The PDK used here is IHP SG13G2 with a modified .lib file: the timing, capacitance and power values were changed, while the .lef, .gds and wire RC files are unchanged. All results below are for the modified .lib, and differ from what the original PDK gives.

$ cat src/rtl/reorder_buffer_pkg.sv
// Shared widths, null constants and pointer helper for the reorder buffer.
// Tag 0 is reserved as "no producer", so usable tags are 1..ROB_SIZE-1.
package reorder_buffer_pkg;

    localparam int DATA_WIDTH   = 32;
    localparam int REG_WIDTH    = 5;
    localparam int ROB_WIDTH    = 4;
    localparam int DEF_ROB_SIZE = 16;

    localparam logic [REG_WIDTH-1:0]  ZERO_REG  = '0;
    localparam logic [ROB_WIDTH-1:0]  ZERO_ROB  = '0;
    localparam logic [DATA_WIDTH-1:0] ZERO_DATA = '0;
    localparam logic                  TRUE      = 1'b1;
    localparam logic                  FALSE     = 1'b0;

    // Advance a ring pointer, skipping slot 0 on wrap.
    function automatic logic [ROB_WIDTH-1:0] rob_next(
        input logic [ROB_WIDTH-1:0] p,
        input int unsigned          size
    );
        if (32'(p) >= size - 1)
            return ROB_WIDTH'(1);
        else
            return p + ROB_WIDTH'(1);
    endfunction

endpackage

$ cat src/rtl/reorder_buffer.sv
// Circular reorder buffer: in-order tag allocation, CDB capture,
// in-order retirement onto the register file commit port.
module reorder_buffer
    import reorder_buffer_pkg::*;
#(
    parameter int ROB_SIZE = DEF_ROB_SIZE
) (
    input  logic                  clk,
    input  logic                  rst,
    input  logic                  flush,
    input  logic                  alloc_valid,
    input  logic [REG_WIDTH-1:0]  alloc_rd,
    output logic [ROB_WIDTH-1:0]  alloc_tag,
    output logic                  full,
    output logic                  empty,
    input  logic                  cdb_valid,
    input  logic [ROB_WIDTH-1:0]  cdb_tag,
    input  logic [DATA_WIDTH-1:0] cdb_value,
    input  logic [ROB_WIDTH-1:0]  query_tag1,
    input  logic [ROB_WIDTH-1:0]  query_tag2,
    output logic                  query_ready1,
    output logic                  query_ready2,
    output logic [DATA_WIDTH-1:0] query_value1,
    output logic [DATA_WIDTH-1:0] query_value2,
    output logic [REG_WIDTH-1:0]  commit_reg,
    output logic [ROB_WIDTH-1:0]  commit_tag,
    output logic [DATA_WIDTH-1:0] commit_value
);

    logic                  r_busy  [ROB_SIZE];
    logic                  r_ready [ROB_SIZE];
    logic [REG_WIDTH-1:0]  r_rd    [ROB_SIZE];
    logic [DATA_WIDTH-1:0] r_value [ROB_SIZE];

    logic [ROB_WIDTH-1:0]  r_head;
    logic [ROB_WIDTH-1:0]  r_tail;
    logic [ROB_WIDTH-1:0]  r_count;

    logic                  w_alloc;
    logic                  w_commit;
    logic                  w_wb;
    logic                  w_clear;

    assign w_clear   = rst || flush;
    assign full      = (r_count == ROB_WIDTH'(ROB_SIZE - 1));
    assign empty     = (r_count == '0);
    assign alloc_tag = r_tail;

    assign w_alloc  = alloc_valid && !full;
    assign w_commit = r_busy[r_head] && r_ready[r_head];
    assign w_wb     = cdb_valid && (cdb_tag != ZERO_ROB) && r_busy[cdb_tag];

    // Operand lookup with same-cycle CDB bypass for both source ports.
    always_comb begin
        query_ready1 = FALSE;
        query_value1 = ZERO_DATA;
        query_ready2 = FALSE;
        query_value2 = ZERO_DATA;
        if (query_tag1 != ZERO_ROB) begin
            if (cdb_valid && cdb_tag == query_tag1) begin
                query_ready1 = TRUE;
                query_value1 = cdb_value;
            end else if (r_busy[query_tag1] && r_ready[query_tag1]) begin
                query_ready1 = TRUE;
                query_value1 = r_value[query_tag1];
            end
        end
        if (query_tag2 != ZERO_ROB) begin
            if (cdb_valid && cdb_tag == query_tag2) begin
                query_ready2 = TRUE;
                query_value2 = cdb_value;
            end else if (r_busy[query_tag2] && r_ready[query_tag2]) begin
                query_ready2 = TRUE;
                query_value2 = r_value[query_tag2];
            end
        end
    end

    // Slot state: CDB capture, allocation at tail, release at head.
    always_ff @(posedge clk) begin
        if (w_clear) begin
            for (int i = 0; i < ROB_SIZE; i++) begin
                r_busy[i]  <= FALSE;
                r_ready[i] <= FALSE;
            end
        end else begin
            if (w_wb) begin
                r_ready[cdb_tag] <= TRUE;
                r_value[cdb_tag] <= cdb_value;
            end
            if (w_alloc) begin
                r_busy[r_tail]  <= TRUE;
                r_ready[r_tail] <= FALSE;
                r_rd[r_tail]    <= alloc_rd;
            end
            if (w_commit) begin
                r_busy[r_head]  <= FALSE;
                r_ready[r_head] <= FALSE;
            end
        end
    end

    // Ring pointers and occupancy; alloc+commit in one cycle nets zero.
    always_ff @(posedge clk) begin
        if (w_clear) begin
            r_head  <= ROB_WIDTH'(1);
            r_tail  <= ROB_WIDTH'(1);
            r_count <= '0;
        end else begin
            if (w_alloc)
                r_tail <= rob_next(r_tail, ROB_SIZE);
            if (w_commit)
                r_head <= rob_next(r_head, ROB_SIZE);
            case ({w_alloc, w_commit})
                2'b10:   r_count <= r_count + ROB_WIDTH'(1);
                2'b01:   r_count <= r_count - ROB_WIDTH'(1);
                default: r_count <= r_count;
            endcase
        end
    end

    // Commit port holds a retirement for exactly one cycle, else zeros.
    always_ff @(posedge clk) begin
        if (w_clear || !w_commit) begin
            commit_reg   <= ZERO_REG;
            commit_tag   <= ZERO_ROB;
            commit_value <= ZERO_DATA;
        end else begin
            commit_reg   <= r_rd[r_head];
            commit_tag   <= r_head;
            commit_value <= r_value[r_head];
        end
    end

endmodule

$ cat config.mk
export PLATFORM = ihp-sg13g2
export DESIGN_NAME = reorder_buffer
export DESIGN_NICKNAME = d
export VERILOG_FILES = /design/src/rtl/reorder_buffer_pkg.sv /design/src/rtl/reorder_buffer.sv
export SDC_FILE = /design/constraint.sdc
export NUM_CORES = 1
export LEC_CHECK = 0
export ABC_CLOCK_PERIOD_IN_PS = 3300
export BUFFER_PORTS_ARGS = -buffer_cell sg13g2_buf_4
export CORE_ASPECT_RATIO = 1.5
export CORE_UTILIZATION = 40
export DETAILED_ROUTE_END_ITERATION = 12
export GPL_TIMING_DRIVEN = 0
export LIB_FILES = /design/modified/sg13g2_stdcell_typ_1p20V_25C.lib
export PLACE_DENSITY = 0.54
export SETUP_SLACK_MARGIN = 0.2
export SLEW_MARGIN = 20
export SYNTH_ARGS = -nofsm -noshare
export SYNTH_HDL_FRONTEND = slang
export SYNTH_SLANG_ARGS = --single-unit
$ cat constraint.sdc
create_clock -name clk -period 3.3 [get_ports clk]
set_input_delay 0.165 -clock clk [delete_from_list [all_inputs] [get_ports clk]]
set_output_delay 0.165 -clock clk [all_outputs]
set_load 0.05 [all_outputs]
$ cat ihp-sg13g2_excerpts/config.mk
# From ihp-sg13g2/config.mk (excerpt)
# A value set with ?= is a default, which the design's own settings replace.
export DONT_USE_CELLS += \
sg13g2_lgcp_1 \
sg13g2_sighold \
sg13g2_slgcp_1 \
sg13g2_dfrbp_2
export CORE_MARGIN ?= 17.5
export PLACE_DENSITY ?= 0.65
export MIN_ROUTING_LAYER    ?= Metal2
export MAX_ROUTING_LAYER    ?= Metal5
$ cat ihp-sg13g2_excerpts/tech.lef
# From ihp-sg13g2/lef/sg13g2_tech.lef (excerpt)
LAYER Metal2
  TYPE ROUTING ;
  DIRECTION VERTICAL ;
  PITCH 0.48 ;
  WIDTH 0.20 ;
END Metal2
LAYER Metal3
  TYPE ROUTING ;
  DIRECTION HORIZONTAL ;
  PITCH 0.42 ;
  WIDTH 0.20 ;
END Metal3
LAYER Metal4
  TYPE ROUTING ;
  DIRECTION VERTICAL ;
  PITCH 0.48 ;
  WIDTH 0.20 ;
END Metal4
LAYER Metal5
  TYPE ROUTING ;
  DIRECTION HORIZONTAL ;
  PITCH 0.42 ;
  WIDTH 0.20 ;
END Metal5
# From ihp-sg13g2/lef/sg13g2_stdcell.lef (excerpt)
SITE CoreSite
  CLASS CORE ;
  SIZE 0.48 BY 3.78 ;
END CoreSite
$ cat ihp-sg13g2_excerpts/setRC.tcl
# From ihp-sg13g2/setRC.tcl (excerpt)
# kohm/um and pF/um, for estimates until the routed wires are extracted.
set_layer_rc -layer Metal2 -resistance 2.53519E-03 -capacitance 1.69121E-04
set_layer_rc -layer Metal3 -resistance 1.54329E-03 -capacitance 1.82832E-04
set_layer_rc -layer Metal4 -resistance 6.31424E-04 -capacitance 1.66454E-04
set_layer_rc -layer Metal5 -resistance 6.84051E-04 -capacitance 8.57431E-05
set_wire_rc -signal -resistance 2.07259E-03 -capacitance 1.73072E-04
set_wire_rc -clock -resistance 2.48603E-03 -capacitance 1.44812E-04
$ cat ihp-sg13g2_excerpts/modified/cells.lib
/* Modified .lib (not the original IHP SG13G2 values) */
/* Excerpt of the modified library that the flow read. It holds, for a selection of cell families,
   the type with the most instances after synthesis of run 1. It also covers part of the worst setup
   path after layout of run 1. Delay tables are given for some arcs of that path, cut to the rows
   and columns near its slews and loads. Where several tables fit an arc's edges, the slowest sets
   its delay; tables that set no delay on this path are left out. The other tables are samples, cut
   to their first index points. Other cells, attributes and tables are omitted. */
/* /design/modified/sg13g2_stdcell_typ_1p20V_25C.lib (modified) */
library (sg13g2_stdcell_typ_1p20V_25C) {
  delay_model : table_lookup;
  capacitive_load_unit (1,pf);
  leakage_power_unit : "1pW";
  time_unit : "1ns";
  voltage_unit : "1V";
  input_threshold_pct_fall : 50;
  input_threshold_pct_rise : 50;
  nom_voltage : 1.2;
  output_threshold_pct_fall : 50;
  output_threshold_pct_rise : 50;
  slew_lower_threshold_pct_fall : 20;
  slew_lower_threshold_pct_rise : 20;
  slew_upper_threshold_pct_fall : 80;
  slew_upper_threshold_pct_rise : 80;
  power_lut_template (POWER_7x7ds1) {
    variable_1 : input_transition_time;
    variable_2 : total_output_net_capacitance;
  }
  lu_table_template (TIMING_DELAY_7x7ds1) {
    variable_1 : input_net_transition;
    variable_2 : total_output_net_capacitance;
  }
  power_lut_template (passive_POWER_7x1ds1) {
    variable_1 : input_transition_time;
  }
  cell (sg13g2_a22oi_1) {
    area : 10.8486;
    cell_leakage_power : 77.7644;
    pin (Y) {
      direction : "output";
      function : "!((A1*A2)+(B1*B2))";
      timing () {
        related_pin : "B2";
        timing_sense : negative_unate;
        timing_type : combinational;
        when : "(A1 * !A2)";
        cell_rise (TIMING_DELAY_7x7ds1) {
          index_1 ("0.0186, 0.0966");
          index_2 ("0.001, 0.0234, 0.039");
          values ( \
            "0.0469217, 0.17404, 0.260484", \
            "0.0736496, 0.207987, 0.294766" \
          );
        }
      }
    }
    pin (A1) {
      direction : "input";
      capacitance : 0.00211045;
    }
    pin (A2) {
      direction : "input";
      capacitance : 0.00210507;
    }
    pin (B1) {
      direction : "input";
      capacitance : 0.00206575;
    }
    pin (B2) {
      direction : "input";
      capacitance : 0.00205047;
    }
  }
  cell (sg13g2_and2_1) {
    area : 9.072;
    cell_leakage_power : 136.234;
    pin (X) {
      direction : "output";
      function : "(A*B)";
      timing () {
        related_pin : "A";
        timing_sense : positive_unate;
        timing_type : combinational;
        cell_rise (TIMING_DELAY_7x7ds1) {
          index_1 ("0.0186, 0.0966, 0.174");
          index_2 ("0.001, 0.0234");
          values ( \
            "0.0934795, 0.190466", \
            "0.138867, 0.237225", \
            "0.168652, 0.268175" \
          );
        }
      }
    }
    pin (A) {
      direction : "input";
      capacitance : 0.00185607;
    }
    pin (B) {
      direction : "input";
      capacitance : 0.00185137;
    }
  }
  cell (sg13g2_buf_1) {
    area : 7.2576;
    cell_leakage_power : 125.761;
    pin (X) {
      direction : "output";
      function : "A";
    }
    pin (A) {
      direction : "input";
      capacitance : 0.00205968;
    }
  }
  cell (sg13g2_buf_2) {
    area : 9.072;
    pin (X) {
      direction : "output";
      function : "A";
      timing () {
        related_pin : "A";
        timing_sense : positive_unate;
        timing_type : combinational;
        cell_rise (TIMING_DELAY_7x7ds1) {
          index_1 ("0.0186, 0.0966, 0.174, 0.3294, 0.6408");
          index_2 ("0.001, 0.0468, 0.078, 0.1296, 0.216");
          values ( \
            "0.0555076, 0.12494, 0.168267, 0.239499, 0.358692", \
            "0.0925733, 0.163076, 0.206356, 0.277538, 0.396501", \
            "0.116556, 0.188525, 0.231871, 0.303141, 0.422146", \
            "0.151264, 0.22742, 0.27006, 0.340915, 0.459608", \
            "0.198928, 0.284872, 0.327064, 0.397211, 0.515577" \
          );
        }
      }
    }
    pin (A) {
      direction : "input";
      capacitance : 0.00238353;
    }
  }
  cell (sg13g2_buf_4) {
    area : 14.5152;
    pin (X) {
      direction : "output";
      function : "A";
      timing () {
        related_pin : "A";
        timing_sense : positive_unate;
        timing_type : combinational;
        cell_rise (TIMING_DELAY_7x7ds1) {
          index_1 ("0.0186, 0.0966, 0.174, 0.3294");
          index_2 ("0.001, 0.0936");
          values ( \
            "0.0701541, 0.145007", \
            "0.111436, 0.18746", \
            "0.140648, 0.219121", \
            "0.184156, 0.267941" \
          );
        }
        cell_fall (TIMING_DELAY_7x7ds1) {
          index_1 ("0.0966, 0.174, 0.3294, 0.6408");
          index_2 ("0.001, 0.0936");
          values ( \
            "0.0988466, 0.163404", \
            "0.12328, 0.189903", \
            "0.158048, 0.229466", \
            "0.203989, 0.284648" \
          );
        }
      }
    }
    pin (A) {
      direction : "input";
      capacitance : 0.00336896;
    }
  }
  cell (sg13g2_dfrbpq_1) {
    area : 48.9888;
    cell_leakage_power : 418.623;
    pin (Q) {
      direction : "output";
      function : "IQ";
      timing () {
        related_pin : "CLK";
        timing_sense : non_unate;
        timing_type : rising_edge;
        cell_rise (TIMING_DELAY_7x7ds1) {
          index_1 ("0.0186, 0.0966, 0.174");
          index_2 ("0.001, 0.0234, 0.039");
          values ( \
            "0.143807, 0.203832, 0.243682", \
            "0.178372, 0.238926, 0.278883", \
            "0.201988, 0.26243, 0.302377" \
          );
        }
      }
    }
    pin (CLK) {
      direction : "input";
      capacitance : 0.00221574;
      internal_power () {
        rise_power (passive_POWER_7x1ds1) {
          index_1 ("0.0186, 0.0966");
          values ( \
            "0.00541293, 0.00522364" \
          );
        }
      }
    }
    pin (D) {
      direction : "input";
      capacitance : 0.0011357;
    }
    pin (RESET_B) {
      direction : "input";
      capacitance : 0.00406933;
    }
    ff (IQ,IQN) {
      clear : "RESET_B'";
      clocked_on : "CLK";
      next_state : "D";
    }
  }
  cell (sg13g2_inv_1) {
    area : 5.4432;
    cell_leakage_power : 38.432;
    pin (Y) {
      direction : "output";
      function : "!(A)";
      timing () {
        related_pin : "A";
        timing_sense : negative_unate;
        timing_type : combinational;
        cell_rise (TIMING_DELAY_7x7ds1) {
          index_1 ("0.0186, 0.0966, 0.174");
          index_2 ("0.001, 0.0234, 0.039");
          values ( \
            "0.0164518, 0.0679175, 0.10251", \
            "0.0318667, 0.101903, 0.137874", \
            "0.0395674, 0.128824, 0.16899" \
          );
        }
      }
    }
    pin (A) {
      direction : "input";
      capacitance : 0.00189252;
    }
  }
  cell (sg13g2_mux2_1) {
    area : 18.144;
    cell_leakage_power : 243.876;
    pin (X) {
      direction : "output";
      function : "(!S*A0)+(S*A1)";
      timing () {
        related_pin : "A0";
        timing_sense : positive_unate;
        timing_type : combinational;
        cell_rise (TIMING_DELAY_7x7ds1) {
          index_1 ("0.0186, 0.0966");
          index_2 ("0.001, 0.0234, 0.039");
          values ( \
            "0.119754, 0.2268, 0.294086", \
            "0.173586, 0.281136, 0.348568" \
          );
        }
      }
      internal_power () {
        related_pin : "S";
        rise_power (POWER_7x7ds1) {
          index_1 ("0.0186, 0.0966, 0.174");
          index_2 ("0.001, 0.0234, 0.039");
          values ( \
            "0.00499222, 0.00520155, 0.00521668", \
            "0.00494199, 0.0051407, 0.00517282", \
            "0.00492483, 0.0050846, 0.00511848" \
          );
        }
      }
    }
    pin (A0) {
      direction : "input";
      capacitance : 0.00219663;
    }
    pin (A1) {
      direction : "input";
      capacitance : 0.00227884;
    }
    pin (S) {
      direction : "input";
      capacitance : 0.00398974;
    }
  }
  cell (sg13g2_nand2_1) {
    area : 7.2576;
    cell_leakage_power : 71.4961;
    pin (Y) {
      direction : "output";
      function : "!(A*B)";
      timing () {
        related_pin : "A";
        timing_sense : negative_unate;
        timing_type : combinational;
        cell_rise (TIMING_DELAY_7x7ds1) {
          index_1 ("0.0186, 0.0966, 0.174");
          index_2 ("0.001, 0.0234");
          values ( \
            "0.0258985, 0.0990207", \
            "0.0498244, 0.147645", \
            "0.0617644, 0.186171" \
          );
        }
      }
    }
    pin (A) {
      direction : "input";
      capacitance : 0.00202015;
    }
    pin (B) {
      direction : "input";
      capacitance : 0.00208468;
    }
  }
  cell (sg13g2_nor2b_1) {
    area : 9.072;
    cell_leakage_power : 108.114;
    pin (Y) {
      direction : "output";
      function : "!(A+!B_N)";
      timing () {
        related_pin : "A";
        timing_sense : negative_unate;
        timing_type : combinational;
        cell_rise (TIMING_DELAY_7x7ds1) {
          index_1 ("0.0186, 0.0966, 0.174");
          index_2 ("0.001, 0.0234, 0.039");
          values ( \
            "0.0360284, 0.17145, 0.263421", \
            "0.0594192, 0.207427, 0.299516", \
            "0.0720286, 0.241538, 0.335079" \
          );
        }
      }
    }
    pin (A) {
      direction : "input";
      capacitance : 0.00198797;
    }
    pin (B_N) {
      direction : "input";
      capacitance : 0.00154083;
    }
  }
  cell (sg13g2_o21ai_1) {
    area : 9.072;
    cell_leakage_power : 79.7832;
    pin (Y) {
      direction : "output";
      function : "!((A1+A2)*B1)";
      timing () {
        related_pin : "A1";
        timing_sense : negative_unate;
        timing_type : combinational;
        cell_fall (TIMING_DELAY_7x7ds1) {
          index_1 ("0.174, 0.3294, 0.6408");
          index_2 ("0.001, 0.0234");
          values ( \
            "0.0916837, 0.210424", \
            "0.113699, 0.25964", \
            "0.140344, 0.335027" \
          );
        }
      }
      timing () {
        related_pin : "B1";
        timing_sense : negative_unate;
        timing_type : combinational;
        when : "(!A1 * A2)";
        cell_fall (TIMING_DELAY_7x7ds1) {
          index_1 ("0.0966, 0.174");
          index_2 ("0.0234, 0.039, 0.0648");
          values ( \
            "0.168203, 0.234739, 0.343177", \
            "0.202631, 0.27368, 0.383958" \
          );
        }
      }
      internal_power () {
        related_pin : "B1";
        rise_power (POWER_7x7ds1) {
          index_1 ("0.0186, 0.0966");
          index_2 ("0.001, 0.0234");
          values ( \
            "0.00144996, 0.00188966", \
            "0.00131865, 0.00168758" \
          );
        }
      }
    }
    pin (A1) {
      direction : "input";
      capacitance : 0.00229265;
    }
    pin (A2) {
      direction : "input";
      capacitance : 0.00227161;
    }
    pin (B1) {
      direction : "input";
      capacitance : 0.00218255;
    }
  }
  cell (sg13g2_or2_1) {
    area : 9.072;
    cell_leakage_power : 75.8307;
    pin (X) {
      direction : "output";
      function : "(A+B)";
      timing () {
        related_pin : "A";
        timing_sense : positive_unate;
        timing_type : combinational;
        cell_rise (TIMING_DELAY_7x7ds1) {
          index_1 ("0.0186, 0.0966, 0.174");
          index_2 ("0.001, 0.0234");
          values ( \
            "0.0715857, 0.155373", \
            "0.118784, 0.203236", \
            "0.149221, 0.234777" \
          );
        }
      }
    }
    pin (A) {
      direction : "input";
      capacitance : 0.00214781;
    }
    pin (B) {
      direction : "input";
      capacitance : 0.00199849;
    }
  }
  cell (sg13g2_tiehi) {
    area : 7.2576;
    cell_leakage_power : 59.8081;
    pin (L_HI) {
      direction : "output";
      function : "1";
    }
  }
  cell (sg13g2_xor2_1) {
    area : 14.5152;
    cell_leakage_power : 192.21;
    pin (X) {
      direction : "output";
      function : "(A^B)";
      timing () {
        related_pin : "A";
        timing_sense : non_unate;
        timing_type : combinational;
        cell_rise (TIMING_DELAY_7x7ds1) {
          index_1 ("0.0186, 0.0966, 0.174");
          index_2 ("0.001, 0.0234");
          values ( \
            "0.0581389, 0.18876", \
            "0.0864662, 0.221529", \
            "0.103801, 0.249114" \
          );
        }
      }
    }
    pin (A) {
      direction : "input";
      capacitance : 0.00448131;
    }
    pin (B) {
      direction : "input";
      capacitance : 0.00400578;
    }
  }
}
Results with the modified .lib:
## Use of the excerpt's cells after synthesis of run 1

Instances and area:

| cell | count | total area (sq um) |
|---|---|---|
| mux2_1 | 708 | 12846.0 |
| dfrbpq_1 | 649 | 31793.7 |
| o21ai_1 | 177 | 1605.7 |
| buf_1 | 140 | 1016.1 |
| nor2b_1 | 130 | 1179.4 |
| nand2_1 | 98 | 711.2 |
| buf_2 | 97 | 880.0 |
| buf_4 | 78 | 1132.2 |
| a22oi_1 | 64 | 694.3 |
| inv_1 | 49 | 266.7 |
| and2_1 | 19 | 172.4 |
| xor2_1 | 10 | 145.2 |
| or2_1 | 4 | 36.3 |
| tiehi | 1 | 7.3 |
| other types (24) | 749 | 18670.2 |
| all cells | 2973 | 71156.5 |

## Worst setup path after layout of run 1, arc by arc

Loads are pin plus wire capacitance. Wire resistance can move a delay away from a plain table lookup.

- Path kind: in2out
- Arrival at the input port: 0.1650 ns

Arc by arc:

| cell | pins | transitions | input wire delay (ns) | input slew (ns) | load capacitance (pF) | cell delay (ns) | output arrival (ns) |
|---|---|---|---|---|---|---|---|
| buf_4 | A->X | rise->rise | 0.0008 | 0.0017 | 0.0065 | 0.0656 | 0.2314 |
| buf_2 | A->X | rise->rise | 0.0000 | 0.0232 | 0.0688 | 0.1564 | 0.3879 |
| buf_2 | A->X | rise->rise | 0.0005 | 0.1447 | 0.0648 | 0.2016 | 0.5900 |
| buf_2 | A->X | rise->rise | 0.0003 | 0.1370 | 0.1072 | 0.2548 | 0.8451 |
| buf_2 | A->X | rise->rise | 0.0004 | 0.2217 | 0.0611 | 0.2192 | 1.0647 |
| buf_2 | A->X | rise->rise | 0.0014 | 0.1304 | 0.1196 | 0.2677 | 1.3338 |
| buf_4 | A->X | rise->rise | 0.0023 | 0.2465 | 0.0539 | 0.2055 | 1.5416 |
| buf_2 | A->X | rise->rise | 0.0007 | 0.0745 | 0.1430 | 0.2770 | 1.8193 |
| buf_2 | A->X | rise->rise | 0.0173 | 0.2947 | 0.0270 | 0.1860 | 2.0226 |
| buf_2 | A->X | rise->rise | 0.0003 | 0.0709 | 0.0989 | 0.2172 | 2.2401 |
| o21ai_1 | A1->Y | rise->fall | 0.0005 | 0.2050 | 0.0027 | 0.1053 | 2.3459 |
| a22oi_1 | B2->Y | fall->rise | 0.0000 | 0.0584 | 0.0034 | 0.0748 | 2.4207 |
| o21ai_1 | B1->Y | rise->fall | 0.0000 | 0.1098 | 0.0295 | 0.1996 | 2.6204 |
| buf_4 | A->X | fall->fall | 0.0015 | 0.2363 | 0.0530 | 0.1751 | 2.7970 |

- Arrival time: 2.7978 ns
- Required time: 3.1350 ns
- Path slack: 0.3372 ns

Results with the modified .lib:
==> results of run 1 <==
-- metal layers --
metal | up-vias | part of all wire [%] | GRT usage, %
Metal1 | 13700 | - | -
Metal2 | 14900 | 50 | 36.3
Metal3 | 1515 | 40 | 21.3
Metal4 | 48 | 9.8 | 2.85
Metal5 | - | 0.22 | 0
-- worst max-delay path, stage by stage --
cell     delay, ns
buf_4         0.07
buf_2         0.16
buf_2         0.20
buf_2         0.25
buf_2         0.22
buf_2         0.27
buf_4         0.21
buf_2         0.28
buf_2         0.19
buf_2         0.22
o21ai_1       0.11
a22oi_1       0.07
o21ai_1       0.20
buf_4         0.18
-- cell type report --
type                    instances  area [um2]
fillers                      9778       92000
plain buffers                 392        4850
clock inverters                 1        18.1
flip-flops and latches        649       31800
clock buffers                 114        5130
multi-input cells            1882       34200
inverters                      49         267
repair buffers                378        3660
tie cells                     649        4710
-- logic make-up (layout without fill, tap and decap cells) --
family,after synthesis,after routing,synth area share (%)
DFF,649,649,44.7
and+or+nand+nor,444,444,5.60
AOI/OAI and AO/OA,364,364,5.33
xor gates and xnor gates,14,14,0.286
muxes,1060,1060,36.9
buffers and inverters,441,934,7.18
other,1,649,0.0102
-- power by group --
part           total, mW  switching [mW]  internal, mW
Clock               5.12            2.43          2.69
Combinational       1.01           0.692         0.314
Sequential          5.28          0.0209          5.26
Total               11.4            3.14          8.26
-- stage by stage --
| stage | instances | util (%) | worst slack, ns | total power, mW | hold slack [ns] |
|---|---|---|---|---|---|
| 3_3_place_gp | 3736 | 43.9 | 0.774 | 6.23 | 0.277 |
| 5_1_grt | 4114 | 47.9 | 0.139 | 11.8 | 0.0639 |
| 4_1_cts | 4114 | 47.9 | 0.189 | 11.4 | 0.0439 |
| 3_5_place_dp | 3999 | 45.0 | -1.07 | 6.31 | 0.290 |
| 2_1_floorplan | 3621 | - | 1.67 | 5.86 | 0.255 |
| 6_report | 4114 | 47.9 | 0.337 | 11.4 | 0.133 |
-- final timing paths --
check / startpoint / to / slack (ns) / depth (start not counted)
worst max-delay path: query_tag1[2] / query_value1[11] / 0.34 / 14
worst min-delay path: alloc_valid / r_count[3] / 0.13 / 5
worst max register to register: r_head[1] / commit_value[16] / 0.54 / 9
worst min register to register: r_ready[4] / r_ready[4] / 0.29 / 2
-- timing repair --
action,CTS,global route
pin swaps,1,0
setup endpoints to repair,62,28
gates resized for setup,27,9
cloned,0,0
hold endpoints to repair,0,0
-- placed cells by master, fill, tap and decap left out, types with 4 or more instances in the layout --
master and n:
buf_16 113, nand2b_1 13, buf_4 199, dfrbpq_1 649
buf_1 373, nor3_2 6, o21ai_1 177, a21o_1 10
a21oi_1 50, nand3_1 33, nor2b_1 130, nor4_2 7
tiehi 649, mux4_1 352, nor2_2 5, nand2_1 98
xnor2_1 4, and2_1 19, buf_8 77, nor3_1 23
a221oi_1 63, a22oi_1 64, and3_2 4, mux2_1 708
xor2_1 10, nor2_1 70, or2_1 4, nand4_1 4
nand3b_1 12, inv_1 49, buf_2 122
==> results.py, run 1 <==
metrics = {
    "outcome": {
        "status": "complete, but fails checks",
        "failed_checks": "max-fanout violations",
    },
    "drt": {
        "wl_metal4_mm": 23.5,
        "wl_metal2_mm": 120,
        "vias_per_cell": 7.32,
        "first_pass_iters": 5,
        "drtAntennaViolNets": 0,
        "drcViolationCount": 0,
        "drtIter0Drc": 3039,
        "wire_per_inst_um": 58.6,
        "wirelength_mm": 241,
        "dr_wl_metal3_mm": 96.5,
        "vias": 30100,
    },
    "sta": {
        "hold_viol": 0,
        "fin_worst_skew_ns": 0.0106,
        "maxSlewViolCount": 0,
        "max-slew-margin-rel_pct": 72.6,
        "period_share_pct": 89.8,
        "finalSetupTns_ns": 0,
        "max_clock_freq_mhz": 338,
        "tightest_slew_ns": 0.687,
        "setup-violations-final": 0,
        "drv_fanout": 1,
        "rsz0062_at_grt": "yes",
        "fin_crit_ns": 2.96,
    },
    "floorplanning": {
        "num_tap_cells": 0,
        "initial_utilization_pct": 40.3,
        "io_pins": 167,
        "die_h_um": 552,
        "fp-row-count": 136,
        "dieArea_um2": 209000,
        "core_area_um2": 177000,
        "fp.dieW_um": 379,
    },
    "grt": {
        "grt_max_degree": 17,
        "antenna_found_initial": 8,
        "grt.total_usage_pct": 14.7,
        "grt_pass1_wl_mm": 315,
        "grt_remaining_overflow": 0,
        "grt_pass1_vias": 29100,
    },
    "layout": {
        "nets": 4154,
        "syn_to_final_growth_pct": 19.0,
        "largest_reg_flops": 480,
        "top_regs": "r_value x480, r_rd x80, commit_value x32",
        "drive_gt1_share_pct": 13.1,
        "largest_register": "r_value",
        "diodes": 0,
        "fin_area_um2": 84700,
    },
    "logic_synthesis": {
        "ys_seq_area_share_pct": 44.7,
        "synthTopCellsByCount": "mux2_1 (708), dfrbpq_1 (649), mux4_1 (352), o21ai_1 (177), buf_1 (140)",
        "synth_flop_cell": "dfrbpq_1",
        "synth_area_leaders": "dfrbpq_1 (45%), mux4_1 (19%), mux2_1 (18%), buf_8 (2.6%), o21ai_1 (2.3%)",
        "synth-seq-cells": 649,
        "synth_top_cell_by_area": "dfrbpq_1",
        "ys_types": 38,
        "netlist_area_um2": 71200,
        "netlist.area_leader.share_pct": 44.7,
        "syn_inst": 2973,
        "yosysMostFrequentCell": "mux2_1",
        "avgSynthCellArea_um2": 23.9,
        "yosys_warnings": 2,
    },
    "worst_setup_path": {
        "crit_type": "primary input to primary output",
        "required_ns": 3.13,
        "critPathMaxFanout": 8,
        "worst_ep_arrival_time_ns": 2.80,
        "cp-end-kind": "primary output",
        "critPathLaunchType": "primary input",
    },
    "clock_tree": {
        "numCtsBuffers": 99,
        "h-tree-depth": 4,
        "postCtsSetupRepairBufs": 0,
        "insertion_delay_ns": 0.35,
        "cts_root_buf": "buf_16",
        "cts.reportedPaths.clkPinSlew_ns": 0.02,
        "cts_buffer_depth": 3,
        "cts_tree": "done",
        "cts.sinks": 649,
        "ctsHoldBuffers": 0,
    },
    "place": {
        "dpl-instance-area_um2": 79400,
        "dpl.hpwl_mm": 193,
        "port_buffers": 115,
        "gp_congestion": 0.514,
    },
    "power_and_ir_drop": {
        "power.leakage_nw": 6440,
        "power-per-cell-area_nw_per_um2": 135,
        "ir_drop_mv": 3.91,
    },
    "worst_hold_path": {
        "min_path_type": "primary input to flop",
    },
    "job": {
        "maxCapViolations": 0,
    },
}
Power figures use the tool's default switching activity.
==> run 2, diff against run 1 <==
--- a/config.mk
+++ b/config.mk
@@ -8,11 +8,11 @@
 export ABC_CLOCK_PERIOD_IN_PS = 3300
 export BUFFER_PORTS_ARGS = -buffer_cell sg13g2_buf_4
 export CORE_ASPECT_RATIO = 1.5
-export CORE_UTILIZATION = 40
+export CORE_UTILIZATION = 37
 export DETAILED_ROUTE_END_ITERATION = 12
 export GPL_TIMING_DRIVEN = 0
 export LIB_FILES = /design/modified/sg13g2_stdcell_typ_1p20V_25C.lib
-export PLACE_DENSITY = 0.54
+export PLACE_DENSITY = 0.5
 export SETUP_SLACK_MARGIN = 0.2
 export SLEW_MARGIN = 20
 export SYNTH_ARGS = -nofsm -noshare
Results with the modified .lib:
==> results.py, run 2 (synthesis gave the netlist of run 1 again) <==
metrics = {
    "power_and_ir_drop": {
        "power.switching_mw": 3.18,
        "p_sw_share_pct": 27.8,
        "clock_power_share_pct": 45.0,
        "power-per-cell-area_nw_per_um2": 135,
        "power.leakage_nw": 7310,
        "p_int_mw": 8.26,
        "combPwrFrac_pct": 8.9,
        "total_power_mw": 11.4,
        "ir_drop_mv": 10.1,
        "power_frac_seq_pct": 46.1,
    },
    "worst_setup_path": {
        "reg2reg_from": "r_head[0]",
        "critical_path.top_delay_family": "buffers and inverters",
        "critPathLaunchType": "primary input",
        "critPathMaxFanout": 8,
        "cpPeakStageDelay_ns": 0.36,
        "cp-end-kind": "primary output",
        "reg2reg_slack_ns": 0.47,
        "crit_buf_inv": 10,
        "worst_ep_arrival_time_ns": 2.82,
        "worstReg2RegEnd": "commit_value[31]",
        "required_ns": 3.13,
        "reg2reg_depth": 8,
        "path_cells": "buf_4, buf_1, buf_8, buf_2, buf_8, buf_1, buf_4, buf_2, buf_1, nand2_1, o21ai_1, a22oi_1, o21ai_1, buf_4",
        "critPathSlowestCell": "buf_1",
        "crit_type": "primary input to primary output",
    },
    "clock_tree": {
        "cts.sinks": 649,
        "cts_tree": "done",
        "h-tree-depth": 4,
        "cts.reportedPaths.clkPinSlew_ns": 0.02,
        "numCtsBuffers": 99,
        "insertion_delay_ns": 0.37,
        "cts_buffer_depth": 3,
        "ctsHoldBuffers": 0,
        "cts_root_buf": "buf_16",
    },
    "place": {
        "gp_congestion": 0.490,
        "placed_cells": 3999,
        "dpl.hpwl_mm": 199,
        "port_buffers": 115,
        "dpl_worst_slack_ns": -1.08,
    },
    "sta": {
        "drv_fanout": 1,
        "fin_crit_ns": 2.98,
        "finalSetupTns_ns": 0,
        "rsz0062_at_grt": "no",
        "setup-violations-final": 0,
        "max-slew-margin-rel_pct": 71.0,
        "fin_worst_skew_ns": 0.0275,
        "period_share_pct": 90.4,
        "hold_viol": 0,
        "tightest_slew_ns": 0.727,
        "maxSlewViolCount": 0,
        "final.setup.worst_slack_ns": 0.317,
        "max_clock_freq_mhz": 335,
    },
    "floorplanning": {
        "dieArea_um2": 225000,
        "io_pins": 167,
        "die_h_um": 572,
        "initial_utilization_pct": 37.3,
        "num_tap_cells": 0,
        "core_area_um2": 191000,
        "fp-row-count": 141,
        "fp.dieW_um": 393,
    },
    "grt": {
        "antenna_found_initial": 11,
        "grt_pass1_wl_mm": 323,
        "grt_max_degree": 17,
        "grt.total_usage_pct": 14.1,
        "globalRoutemetal3Util_pct": 20.4,
        "grt_remaining_overflow": 0,
        "top_usage_layer": "Metal2",
        "grt_pass1_vias": 29200,
        "metal2_usage_pct": 35.8,
        "grt_util_metal4_pct": 1.73,
    },
    "drt": {
        "wl_metal2_mm": 129,
        "drtAntennaViolNets": 0,
        "vias": 29900,
        "wirelength_mm": 249,
        "vias_per_cell": 7.27,
        "drcViolationCount": 0,
        "wl_metal4_mm": 19.8,
        "wire_per_inst_um": 60.5,
        "first_pass_iters": 5,
        "dr_wl_metal3_mm": 99.8,
        "drtIter0Drc": 3080,
    },
    "worst_hold_path": {
        "min_from": "alloc_valid",
        "hold_end": "r_count[3]",
        "hold_depth": 5,
        "min_path_type": "primary input to flop",
    },
    "layout": {
        "largest_register": "r_value",
        "top_regs": "r_value x480, r_rd x80, commit_value x32",
        "final-instance-count-excl-fill": 4114,
        "syn_to_final_growth_pct": 19.1,
        "drive_gt1_share_pct": 13.3,
        "mostFrequentLayoutCell": "mux2_1",
        "largest_reg_flops": 480,
        "fin_util_pct": 44.5,
        "final_cell_mix": "mux2_1 (708), dfrbpq_1 (649), tiehi (649)",
        "diodes": 0,
        "filler_cell_count": 11000,
        "nets": 4154,
    },
    "job": {
        "maxCapViolations": 0,
    },
    "outcome": {
        "failed_checks": "max-fanout violations",
        "status": "complete, but fails checks",
    },
}
[run 2: changes by cell type in the layout (fill, tap and decap cells not counted)]
cell and change:
buf_2 -1, buf_4 +4, nor2b_2 +4, buf_1 -3, nor2b_1 -4
[run 2: stage by stage]
stage	hold WS, ns	cell area [um2]
after CTS	0.0313	84700
after global routing	0.00362	84700
after global placement	0.277	77500
after floorplan	0.255	75900
final	0.132	84700
after detailed placement	0.288	79400
[run 2: routing by layer]
layer	up-vias	part of all wire, %
Metal1	13700	-
Metal2	14800	52
Metal3	1387	40
Metal4	32	8.0
Metal5	-	0.12
[run 2: area by class of cell]
| cell class | count | area [um2] | area share [%] |
|---|---|---|---|
| timing repair buffer | 378 | 3690 | 4.36 |
| inverter | 49 | 267 | 0.315 |
| buffer | 392 | 4850 | 5.72 |
| multi-input combinational | 1882 | 34300 | 40.4 |
| clock buffer | 114 | 5130 | 6.06 |
| sequential | 649 | 31800 | 37.5 |
| clock inverter | 1 | 18.1 | 0.0214 |
| tie | 649 | 4710 | 5.56 |
[run 2: tightest hold or removal path, cell delays in order]
cell and delay (ns):
buf_1 0.09, inv_1 0.03, nor2_1 0.03, o21ai_1 0.07, a21oi_1 0.06
[run 2: worst max-delay path by stage]
stage | start | to | slack [ns] | depth (start not counted)
floorplan | query_tag1[0] | query_value1[11] | 1.67 | 7
global placement | query_tag1[1] | query_value1[31] | 0.68 | 8
detailed placement | query_tag1[0] | query_value1[11] | -1.08 | 17
CTS | query_tag1[0] | query_value1[11] | 0.20 | 17
global route | r_busy[15] | query_value1[2] | 0.21 | 10
finish | query_tag1[2] | query_value1[30] | 0.32 | 14
[run 2: power groups by stage]
stage / clock (mW) / combinational [mW] / sequential (mW)
after floorplan: 0 / 0.548 / 5.32
after global placement: 0 / 0.913 / 5.32
after detailed placement: 0 / 0.998 / 5.32
after CTS: 5.15 / 1.00 / 5.28
after global routing: 5.44 / 1.09 / 5.28
final: 5.15 / 1.02 / 5.28
[run 2: timing repair]
action                     in CTS  in global routing
gates resized for setup        29                 18
setup endpoints to repair      62                 33
pin swaps                       1                  1
setup buffers                   0                  0
==> run 3, diff against run 2 <==
--- a/config.mk
+++ b/config.mk
@@ -11,6 +11,7 @@
 export CORE_UTILIZATION = 37
 export DETAILED_ROUTE_END_ITERATION = 12
 export GPL_TIMING_DRIVEN = 0
+export HOLD_SLACK_MARGIN = 0.15
 export LIB_FILES = /design/modified/sg13g2_stdcell_typ_1p20V_25C.lib
 export PLACE_DENSITY = 0.5
 export SETUP_SLACK_MARGIN = 0.2
Results with the modified .lib:
==> results.py, run 3 (synthesis gave the netlist of run 1 again) <==
metrics = {
    "power_and_ir_drop": {
        "power_frac_seq_pct": 46.1,
        "power.leakage_nw": 7280,
        "p_int_mw": 8.27,
        "clock_power_share_pct": 44.9,
        "combPwrFrac_pct": 9.0,
        "power.switching_mw": 3.18,
        "ir_drop_mv": 10.0,
        "p_sw_share_pct": 27.7,
        "power-per-cell-area_nw_per_um2": 134,
        "total_power_mw": 11.5,
    },
    "worst_setup_path": {
        "critPathSlowestCell": "buf_1",
        "required_ns": 3.13,
        "critPathLaunchType": "primary input",
        "reg2reg_from": "r_head[0]",
        "critical_path.top_delay_family": "buffers and inverters",
        "reg2reg_depth": 8,
        "startpoint": "query_tag2[0]",
        "cpPeakStageDelay_ns": 0.47,
        "worst-path-stages": 16,
        "path_cells": "buf_4, buf_8, buf_1, buf_8, buf_8, buf_1, nor2b_2, buf_2, buf_4, buf_1, a221oi_1, o21ai_1, o21ai_1, o21ai_1, nor2b_1, buf_4",
        "critPathMaxFanout": 8,
        "crit_buf_inv": 10,
        "crit_type": "primary input to primary output",
        "cp-end-kind": "primary output",
        "worst_ep_arrival_time_ns": 2.89,
    },
    "clock_tree": {
        "insertion_delay_ns": 0.36,
        "postCtsSetupRepairBufs": 0,
        "cts.reportedPaths.clkPinSlew_ns": 0.03,
        "h-tree-depth": 4,
        "numCtsBuffers": 99,
        "cts_tree": "done",
        "cts.sinks": 649,
        "cts_root_buf": "buf_16",
        "cts_buffer_depth": 3,
    },
    "layout": {
        "drive_gt1_share_pct": 13.2,
        "syn_to_final_growth_pct": 19.9,
        "fin_area_um2": 85300,
        "largest_register": "r_value",
        "nets": 4190,
        "final_cell_mix": "mux2_1 (708), dfrbpq_1 (649), tiehi (649)",
        "mostFrequentLayoutCell": "mux2_1",
        "largest_reg_flops": 480,
        "top_regs": "r_value x480, r_rd x80, commit_value x32",
    },
    "grt": {
        "grt_remaining_overflow": 0,
        "grt.total_usage_pct": 14.1,
        "grt_max_degree": 17,
        "grt_pass1_vias": 29300,
        "grt_pass1_wl_mm": 323,
        "antenna_found_initial": 10,
    },
    "drt": {
        "wirelength_mm": 249,
        "dr_wl_metal3_mm": 99.7,
        "routed.top_layer": "Metal5",
        "drcViolationCount": 0,
        "wire_per_inst_um": 59.9,
        "wl_metal4_mm": 19.4,
        "vias_per_cell": 7.22,
        "first_pass_iters": 5,
        "drtIter0Drc": 2943,
        "drtAntennaViolNets": 0,
        "wl_metal2_mm": 129,
        "vias": 30000,
    },
    "sta": {
        "rsz0062_at_grt": "no",
        "fin_worst_skew_ns": 0.0261,
        "maxSlewViolCount": 0,
        "max-slew-margin-rel_pct": 71.2,
        "hold_viol": 0,
        "drv_fanout": 1,
        "finalSetupTns_ns": 0,
        "setup-violations-final": 0,
        "fin_crit_ns": 3.06,
        "tightest_slew_ns": 0.723,
        "max_clock_freq_mhz": 327,
        "period_share_pct": 92.7,
    },
    "floorplanning": {
        "dieArea_um2": 225000,
        "fp.dieW_um": 393,
        "die_h_um": 572,
        "fp-row-count": 141,
        "num_tap_cells": 0,
        "core_area_um2": 191000,
        "initial_utilization_pct": 37.3,
        "io_pins": 167,
    },
    "place": {
        "dpl.hpwl_mm": 199,
        "gp_congestion": 0.490,
        "port_buffers": 115,
        "dpl-instance-area_um2": 79400,
    },
    "outcome": {
        "failed_checks": "max-fanout violations",
        "status": "complete, but fails checks",
    },
    "worst_hold_path": {
        "hold_depth": 2,
        "min_from": "cdb_value[29]",
        "min_path_type": "primary input to flop",
    },
    "job": {
        "maxCapViolations": 0,
    },
}
run 3: cell count changes in the layout (fill, tap and decap cells not counted), sizes merged:
cell and change:
dlygate4sd3 +36, antennanp +2
run 3: area by class of cell:
type                    instances  area [um2]
clock inverters                 1        18.1
plain buffers                 392        4850
flip-flops and latches        649       31800
clock buffers                 114        5130
repair buffers                414        4280
diodes                          2        10.9
multi-input cells            1882       34300
tie cells                     649        4710
fillers                     10900      105000
inverters                      49         267
run 3: routing by layer:
metal / vias to the layer above / global-route usage [%]
Metal5: - / 0
Metal4: 32 / 1.73
Metal3: 1374 / 20.5
Metal2: 14800 / 35.9
Metal1: 13800 / -
run 3: stage by stage:
stage / hold slack [ns] / instances / utilization [%] / setup slack (ns)
floorplan: 0.255 / 3621 / - / 1.67
global placement: 0.277 / 3736 / 40.7 / 0.676
detailed placement: 0.288 / 3999 / 41.7 / -1.08
CTS: 0.163 / 4149 / 44.7 / 0.199
global route: 0.173 / 4150 / 44.8 / 0.208
finish: 0.250 / 4152 / 44.8 / 0.242
run 3: power by group through the flow:
stage | sequential (mW) | clock (mW) | combinational (mW)
finish | 5.28 | 5.14 | 1.03
global route | 5.28 | 5.44 | 1.11
CTS | 5.28 | 5.15 | 1.02
detailed placement | 5.32 | 0 | 0.998
global placement | 5.32 | 0 | 0.913
floorplan | 5.32 | 0 | 0.548
run 3: path summary, 6_finish.rpt:
path	endpoint	slack (ns)
setup / recovery	query_value2[3]	0.24
hold / removal	r_value[12][29]	0.25
setup reg to reg	commit_value[31]	0.44
hold reg to reg	r_ready[14]	0.29
run 3: repair_timing:
item	4_1_cts	5_1_grt
setup endpoints to repair	62	33
pin swaps	1	1
endpoints found under the hold margin	195	5
gates resized for setup	29	18
hold buffers	35	1
run 3: worst register-to-register path: cells and delay by family, from the launching register on:
kind	cells	stage delay, ns
buffers and inverters	5	1.41
flip-flops	1	0.15
AND/OR/NAND/NOR	1	0.11
multiplexers	2	1.04
